<file path="src/rtl/dcache_wb_buffer_pkg.sv">
// Shared types and default sizes for the data-cache write-back buffer.
// No logic here; latency: n/a.
// Backpressure: n/a.
package dcache_wb_buffer_pkg;

    localparam int DCACHE_ADDR_WIDTH  = 32;
    localparam int DCACHE_LINE_WIDTH  = 128;
    localparam int DCACHE_OFFSET_BITS = 4;
    localparam int DCACHE_WB_DEPTH    = 4;

    typedef struct packed {
        logic                                          valid;
        logic [DCACHE_ADDR_WIDTH-DCACHE_OFFSET_BITS-1:0] line_addr;
        logic [DCACHE_LINE_WIDTH-1:0]                  data;
    } type_wb_entry_s;

    typedef enum logic [1:0] {
        WB_IDLE,
        WB_WRITE,
        WB_READ
    } type_wb_state_e;

endpackage

</file>
<file path="src/rtl/dcache_wb_buffer_match.sv">
// Line-address CAM over the buffer entries; reports the youngest match relative to tail.
// Latency: purely combinational.
// Backpressure: none.
module dcache_wb_match
    import dcache_wb_buffer_pkg::*;
#(
    parameter int DEPTH = DCACHE_WB_DEPTH,
    parameter int LA_W  = DCACHE_ADDR_WIDTH - DCACHE_OFFSET_BITS,
    parameter int PTR_W = $clog2(DCACHE_WB_DEPTH)
) (
    input  logic [DEPTH-1:0]      valid,
    input  logic [DEPTH*LA_W-1:0] line_addrs,
    input  logic [PTR_W-1:0]      tail,
    input  logic [LA_W-1:0]       key,
    output logic                  hit,
    output logic [PTR_W-1:0]      idx
);

    // Walk from oldest (tail) to youngest (tail-1); the last match wins.
    always_comb begin
        logic [PTR_W-1:0] j;
        hit = 1'b0;
        idx = '0;
        j   = '0;
        for (int k = 0; k < DEPTH; k++) begin
            j = tail + PTR_W'(k);
            if (valid[j] && (line_addrs[int'(j)*LA_W +: LA_W] == key)) begin
                hit = 1'b1;
                idx = j;
            end
        end
    end

endmodule

</file>
<file path="src/rtl/dcache_wb_buffer.sv">
// Write-back buffer: queues evicted lines, drains them to memory, forwards hits to fills.
// Latency: fill hit 1 cycle after rd_req_i; memory ops registered, one per 2 cycles max.
// Backpressure: full_o drops pushes; drain_i holds off fills. Optional: DCACHE_WB_COALESCE_EN.
module dcache_wb_buffer
    import dcache_wb_buffer_pkg::*;
#(
    parameter int WB_DEPTH    = DCACHE_WB_DEPTH,
    parameter int ADDR_W      = DCACHE_ADDR_WIDTH,
    parameter int LINE_W      = DCACHE_LINE_WIDTH,
    parameter int OFFSET_BITS = DCACHE_OFFSET_BITS
) (
    input  logic              clk,
    input  logic              rst,
    input  logic              push_i,
    input  logic [ADDR_W-1:0] push_addr_i,
    input  logic [LINE_W-1:0] push_data_i,
    output logic              full_o,
    output logic              empty_o,
    input  logic              rd_req_i,
    input  logic [ADDR_W-1:0] rd_addr_i,
    output logic              rd_valid_o,
    output logic [LINE_W-1:0] rd_data_o,
    output logic              rd_fwd_o,
    input  logic              drain_i,
    output logic              mem_req_o,
    output logic              mem_we_o,
    output logic [ADDR_W-1:0] mem_addr_o,
    output logic [LINE_W-1:0] mem_wdata_o,
    input  logic [LINE_W-1:0] mem_rdata_i,
    input  logic              mem_ack_i
);

    localparam int LA_W  = ADDR_W - OFFSET_BITS;
    localparam int PTR_W = $clog2(WB_DEPTH);
    localparam int CNT_W = PTR_W + 1;

    logic [WB_DEPTH-1:0]      ent_vld;
    logic [WB_DEPTH*LA_W-1:0] ent_la;
    logic [LINE_W-1:0]        ent_dat [WB_DEPTH];
    logic [PTR_W-1:0]         head;
    logic [PTR_W-1:0]         tail;
    logic [CNT_W-1:0]         count;

    type_wb_state_e state;
    type_wb_state_e state_nxt;
    logic           start_wr;
    logic           start_rd;
    logic           wr_done;
    logic           rd_done;

    logic            pend_vld;
    logic [LA_W-1:0] pend_la;

    logic [LA_W-1:0] push_la;
    logic [LA_W-1:0] rd_la;
    logic [LA_W-1:0] head_la;
    logic            push_alloc;
    logic            push_merge;
    logic            coal_hit;

    logic             buf_hit;
    logic [PTR_W-1:0] buf_idx;
    logic             rd_take;
    logic             push_fwd;
    logic             rd_hit;
    logic [LINE_W-1:0] fwd_dat;

    logic unused_offset_bits;

    assign push_la = push_addr_i[ADDR_W-1:OFFSET_BITS];
    assign rd_la   = rd_addr_i[ADDR_W-1:OFFSET_BITS];
    assign head_la = ent_la[int'(head)*LA_W +: LA_W];
    assign unused_offset_bits = ^{push_addr_i[OFFSET_BITS-1:0], rd_addr_i[OFFSET_BITS-1:0]};

    assign full_o  = (count == CNT_W'(WB_DEPTH));
    assign empty_o = (count == '0);

    assign wr_done = (state == WB_WRITE) && mem_ack_i;
    assign rd_done = (state == WB_READ) && mem_ack_i;

    // ------------------------------------------------------------------
    // Push path
    // ------------------------------------------------------------------
`ifdef DCACHE_WB_COALESCE_EN
    logic [WB_DEPTH-1:0] coal_mask;
    logic [PTR_W-1:0]    coal_idx;

    // The head is off-limits once its write is issued or about to be.
    always_comb begin
        coal_mask = ent_vld;
        if ((state == WB_WRITE) || start_wr) begin
            coal_mask[head] = 1'b0;
        end
    end

    dcache_wb_match #(
        .DEPTH (WB_DEPTH),
        .LA_W  (LA_W),
        .PTR_W (PTR_W)
    ) u_coal_match (
        .valid      (coal_mask),
        .line_addrs (ent_la),
        .tail       (tail),
        .key        (push_la),
        .hit        (coal_hit),
        .idx        (coal_idx)
    );
`else
    assign coal_hit = 1'b0;
`endif

    assign push_merge = push_i && coal_hit;
    assign push_alloc = push_i && !coal_hit && !full_o;

    always_ff @(posedge clk or posedge rst) begin
        if (rst) begin
            ent_vld <= '0;
            ent_la  <= '0;
            head    <= '0;
            tail    <= '0;
            count   <= '0;
        end else begin
            if (push_alloc) begin
                ent_vld[tail]                   <= 1'b1;
                ent_la[int'(tail)*LA_W +: LA_W] <= push_la;
                tail                            <= tail + 1'b1;
            end
            if (wr_done) begin
                ent_vld[head] <= 1'b0;
                head          <= head + 1'b1;
            end
            count <= count + CNT_W'(push_alloc) - CNT_W'(wr_done);
        end
    end

    always_ff @(posedge clk) begin
        if (push_alloc) begin
            ent_dat[tail] <= push_data_i;
        end
`ifdef DCACHE_WB_COALESCE_EN
        if (push_merge) begin
            ent_dat[coal_idx] <= push_data_i;
        end
`endif
    end

    // ------------------------------------------------------------------
    // Fill lookup: buffered entries plus a same-cycle push (the youngest)
    // ------------------------------------------------------------------
    dcache_wb_match #(
        .DEPTH (WB_DEPTH),
        .LA_W  (LA_W),
        .PTR_W (PTR_W)
    ) u_rd_match (
        .valid      (ent_vld),
        .line_addrs (ent_la),
        .tail       (tail),
        .key        (rd_la),
        .hit        (buf_hit),
        .idx        (buf_idx)
    );

    assign rd_take  = rd_req_i && !pend_vld;
    assign push_fwd = (push_alloc || push_merge) && (push_la == rd_la);
    assign rd_hit   = rd_take && (push_fwd || buf_hit);
    assign fwd_dat  = push_fwd ? push_data_i : ent_dat[buf_idx];

    always_ff @(posedge clk or posedge rst) begin
        if (rst) begin
            pend_vld   <= 1'b0;
            pend_la    <= '0;
            rd_valid_o <= 1'b0;
            rd_fwd_o   <= 1'b0;
            rd_data_o  <= '0;
        end else begin
            rd_valid_o <= rd_hit || rd_done;
            rd_fwd_o   <= rd_hit;
            if (rd_hit) begin
                rd_data_o <= fwd_dat;
            end else if (rd_done) begin
                rd_data_o <= mem_rdata_i;
            end
            if (rd_take && !rd_hit) begin
                pend_vld <= 1'b1;
                pend_la  <= rd_la;
            end else if (rd_done) begin
                pend_vld <= 1'b0;
            end
        end
    end

    // ------------------------------------------------------------------
    // Memory port arbiter
    // ------------------------------------------------------------------
    always_ff @(posedge clk or posedge rst) begin
        if (rst) begin
            state <= WB_IDLE;
        end else begin
            state <= state_nxt;
        end
    end

    always_comb begin
        state_nxt = state;
        start_wr  = 1'b0;
        start_rd  = 1'b0;
        unique case (state)
            WB_IDLE: begin
                // Fills win unless the buffer is full or a flush is running.
                if (pend_vld && !(full_o || drain_i)) begin
                    state_nxt = WB_READ;
                    start_rd  = 1'b1;
                end else if (count != '0) begin
                    state_nxt = WB_WRITE;
                    start_wr  = 1'b1;
                end
            end
            WB_WRITE: begin
                if (mem_ack_i) begin
                    state_nxt = WB_IDLE;
                end
            end
            WB_READ: begin
                if (mem_ack_i) begin
                    state_nxt = WB_IDLE;
                end
            end
            default: state_nxt = WB_IDLE;
        endcase
    end

    always_ff @(posedge clk or posedge rst) begin
        if (rst) begin
            mem_req_o   <= 1'b0;
            mem_we_o    <= 1'b0;
            mem_addr_o  <= '0;
            mem_wdata_o <= '0;
        end else if (start_wr) begin
            mem_req_o   <= 1'b1;
            mem_we_o    <= 1'b1;
            mem_addr_o  <= {head_la, {OFFSET_BITS{1'b0}}};
            mem_wdata_o <= ent_dat[head];
        end else if (start_rd) begin
            mem_req_o  <= 1'b1;
            mem_we_o   <= 1'b0;
            mem_addr_o <= {pend_la, {OFFSET_BITS{1'b0}}};
        end else if (wr_done || rd_done) begin
            mem_req_o <= 1'b0;
        end
    end

endmodule

</file>
<file path="config.mk">
export PLATFORM = asap7
export DESIGN_NAME = dcache_wb_buffer
export DESIGN_NICKNAME = d
export VERILOG_FILES = /design/src/rtl/dcache_wb_buffer_pkg.sv /design/src/rtl/dcache_wb_buffer_match.sv /design/src/rtl/dcache_wb_buffer.sv
export SDC_FILE = /design/constraint.sdc
export NUM_CORES = 2
export LEC_CHECK = 0
export ABC_AREA = 1
export BUFFER_PORTS_ARGS = -buffer_cell BUFx2_ASAP7_75t_R
export CORE_UTILIZATION = 61
export CORNER = BC
export CTS_CLUSTER_SIZE = 16
export DETAILED_ROUTE_END_ITERATION = 8
export MAX_ROUTING_LAYER = M5
export PLACE_DENSITY = 0.93
export SLEW_MARGIN = 20
export SYNTH_ARGS = -nofsm -noshare
export SYNTH_HDL_FRONTEND = slang
export SYNTH_SLANG_ARGS = --single-unit
</file>
<file path="constraint.sdc">
# times in ps, capacitances in fF
create_clock -name clk -period 1050 [get_ports clk]
set_clock_uncertainty 20 [all_clocks]
set_input_delay 105 -clock clk [delete_from_list [all_inputs] [get_ports clk]]
set_output_delay 105 -clock clk [all_outputs]
set_load 5 [all_outputs]
</file>
==> impl_results.md <==
- Max_cap viols: 0
- H-Tree Level Count: 3
- Antenna cells: 0
- Maximum VDD drop: 0.00465 V
- Initial DRC count: 1868
- Top post-synthesis cells by area: DFFASRHQNx1 18%, DFFHQNx1 16%, NOR2x1 12%
- Fmax achieved: 1270 MHz
- Post-Syn Instances: 7789
- Distinct cells, synth: 36
- # DRC: 0
- Total congestion overflow: 0
- Post-route cell area: 1010 um2
- Nets: 8745
- Share of layout cells above drive strength 1: 11.4%
- Post-Route WL: 24.3 mm
- Die Height: 41.2 um
- Port Buffers: 607
- Final ANT Viol Nets: 0
- Worst-Margin Slew: 313 ps
- DR vias: 72500
- Hold Buf Count CTS: 0
- Clock Path Buffers: 3
- Non-Filler Instances: 8836
- Status: completed
- Die X: 41.2 um
- Synth Cell Area: 938 um2
- Arrival time at the worst endpoint: 834 ps
- Vias/cell: 8.21
- Sequential area share after synthesis: 33.8%
- Fin. Hold Viols: 0
- Final Cycle Share: 75.0%
- Post-DP Area: 978 um2
- Leak Pwr: 517 nW
- Avg WL per Cell: 2.75 um
- Post-CTS Setup Bufs: 0
- Site Rows: 144
- Area Overhead vs Synth: 7.46%
- PnR worst setup slack: 262 ps
- I/O pin total: 620
- Setup CP Type: reg2reg
- Dpl cells: 8700
- Placer Congestion: 0.700
- Total CTS buffers: 69
- Worst Setup End Kind: flop
- Share of the synthesized area in the top cell type: 17.9%
- Min Tclk post-route: 788 ps
- Core ar.: 1520 um2
- Crit-path max FO: 87
- Clk Latency, worst-skew pair: 86 ps
- CTS Root Cell: BUFx8
- Relative slew slack: 2.24%
- Layout filler cell count: 6742
- Power Density: 9390 nW/um2
- Synth Register Bits: 954
- Yosys top cell by area: DFFASRHQNx1
- Initial Util: 61.6%
- Yosys warns: 1
- Vias in the first global route: 65300
- # setup viols final: 0
- GRT Total Usage: 21.7%
- Pin count of the biggest net entering global routing: 109
- Final HPWL DP: 16.0 mm
- Die Area: 1700 um2
- CTS sink count: 954
- Clk slew on worst S/H paths: 14 ps
- RSZ-0062 raised after global routing: no
- Startpoint type of the worst setup path: flop
- Pre-CTS setup slack: 291 ps
- Final setup TNS: 0 ps
- CTS tree: built
- Crit path required time: 1096 ps
- First-pass GRT wire length: 36.4 mm
- Syn Area/Cell: 0.120 um2
- Hold Path Class: in2reg
- Total power: 9.46 mW
- Max-slew violation count: 0
- Post-cts resize count: 0
- DRT Pass-1 Iters: 5
[layer usage]
metal / vias to the layer above / GRT usage [%] / wire length [um] / share of wire [%]
M7: - / - / 0 / 0
M6: 0 / - / 0 / 0
M5: 0 / 3.78 / 910 / 3.7
M4: 812 / 5.95 / 4360 / 18
M3: 6992 / 34.9 / 12100 / 50
M2: 38700 / 36.8 / 6960 / 29
M1: 26000 / - / - / -
[registers in the layout (all words and copies together) (netlist names), 3 cells and up]
register,flops
mem_addr_o,28
rd_data_o,128
ent_vld,4
ent_la,112
count,3
pend_la,28
ent_dat,512
mem_wdata_o,128
[cell usage in the layout (no fill, tap or decap), types with 40 or more instances in the layout]
master          n
BUFx6f         40
AO221x1       175
INVx1        1172
AO21x1        822
BUFx3          56
BUFx2         656
OAI21x1       721
DFFASRHQNx1   442
AOI21x1       883
NAND2x1       696
BUFx16f        70
NOR2x1       1248
TIEHIx1       442
NOR3x1        134
DFFHQNx1      512
AO22x1        169
[critical path, stage by stage (launching register included)]
cell         delay [ps]
DFFASRHQNx1          52
BUFx6f               31
XOR2x2              113
BUFx3                61
OAI21x1              26
AOI21x1              13
NOR2x1               13
NOR2x1               10
NAND2x1              11
NOR2x1               10
NAND2x1              11
NOR2x1               22
NOR2x1               20
NAND3x1              20
NAND2x2              39
NAND2x2              83
BUFx3                65
NOR2x1               22
AOI21x1              14
[kinds of logic (layout without fill, tap and decap cells)]
kind of cell	after synthesis	after routing	synth area share, %
compound gates	2803	2803	33.1
xor+xnor	40	40	0.684
buf+inv	1778	2020	10.5
flops	954	954	33.8
other cells	2	446	0.00932
simple gates	2212	2212	22.0
[final timing paths]
kind	startpoint	end	slack [ps]	cells after the start
max in group asynchronous	rst	rd_data_o[101]$_DFFE_PP0P_	745	6
hold / removal	mem_rdata_i[102]	rd_data_o[102]$_DFFE_PP0P_	13	3
setup reg to reg	tail[0]$_DFFE_PP0P_	rd_data_o[22]$_DFFE_PP0P_	262	18
setup / recovery	tail[0]$_DFFE_PP0P_	rd_data_o[22]$_DFFE_PP0P_	262	18
min in group asynchronous	rst	rd_data_o[55]$_DFFE_PP0P_	30	2
hold reg to reg	pend_la[3]$_DFFE_PP0P_	mem_addr_o[7]$_DFFE_PP0P_	22	2
[area by class of cell]
cell class	count	area [um2]	area share, %
tie cells	446	19.5	1.93
clock buffers	119	24.5	2.43
repair buffers	714	58.4	5.79
well taps	361	10.5	1.04
flip-flops and latches	954	317	31.4
multi-input cells	5055	524	52.0
clock inverters	8	2.84	0.282
inverters	1179	51.8	5.14
[report_power, final]
group | internal [mW] | leakage, nW | switching, mW
Combinational | 2.03 | 361 | 3.43
Clock | 0.642 | 24.9 | 0.557
Sequential | 2.44 | 131 | 0.358
[cell usage after synthesis (all sizes together)]
cell,n
AND2,39
AND3,37
AND4,1
AND5,3
AO21,822
AO22,169
AO221,175
AO32,1
AOI21,883
AOI211,5
AOI22,4
BUF,599
DFFASRHQN,442
DFFHQN,512
INV,1179
NAND2,700
NAND3,30
NOR2,1253
NOR3,134
OA21,22
OAI21,721
OAI22,1
OR3,3
OR4,5
OR5,7
TIEHI,1
TIELO,1
XNOR2,8
XOR2,32
[stage by stage]
stage / utilization (%) / hold slack (ps)
floorplan: - / 17.1
global placement: 64.2 / 22.6
detailed placement: 64.3 / 23.1
CTS: 66.0 / 0.798
global route: 66.2 / 6.03
finish: 66.2 / 13.0
Note: power is estimated with default switching activity, not from simulation.
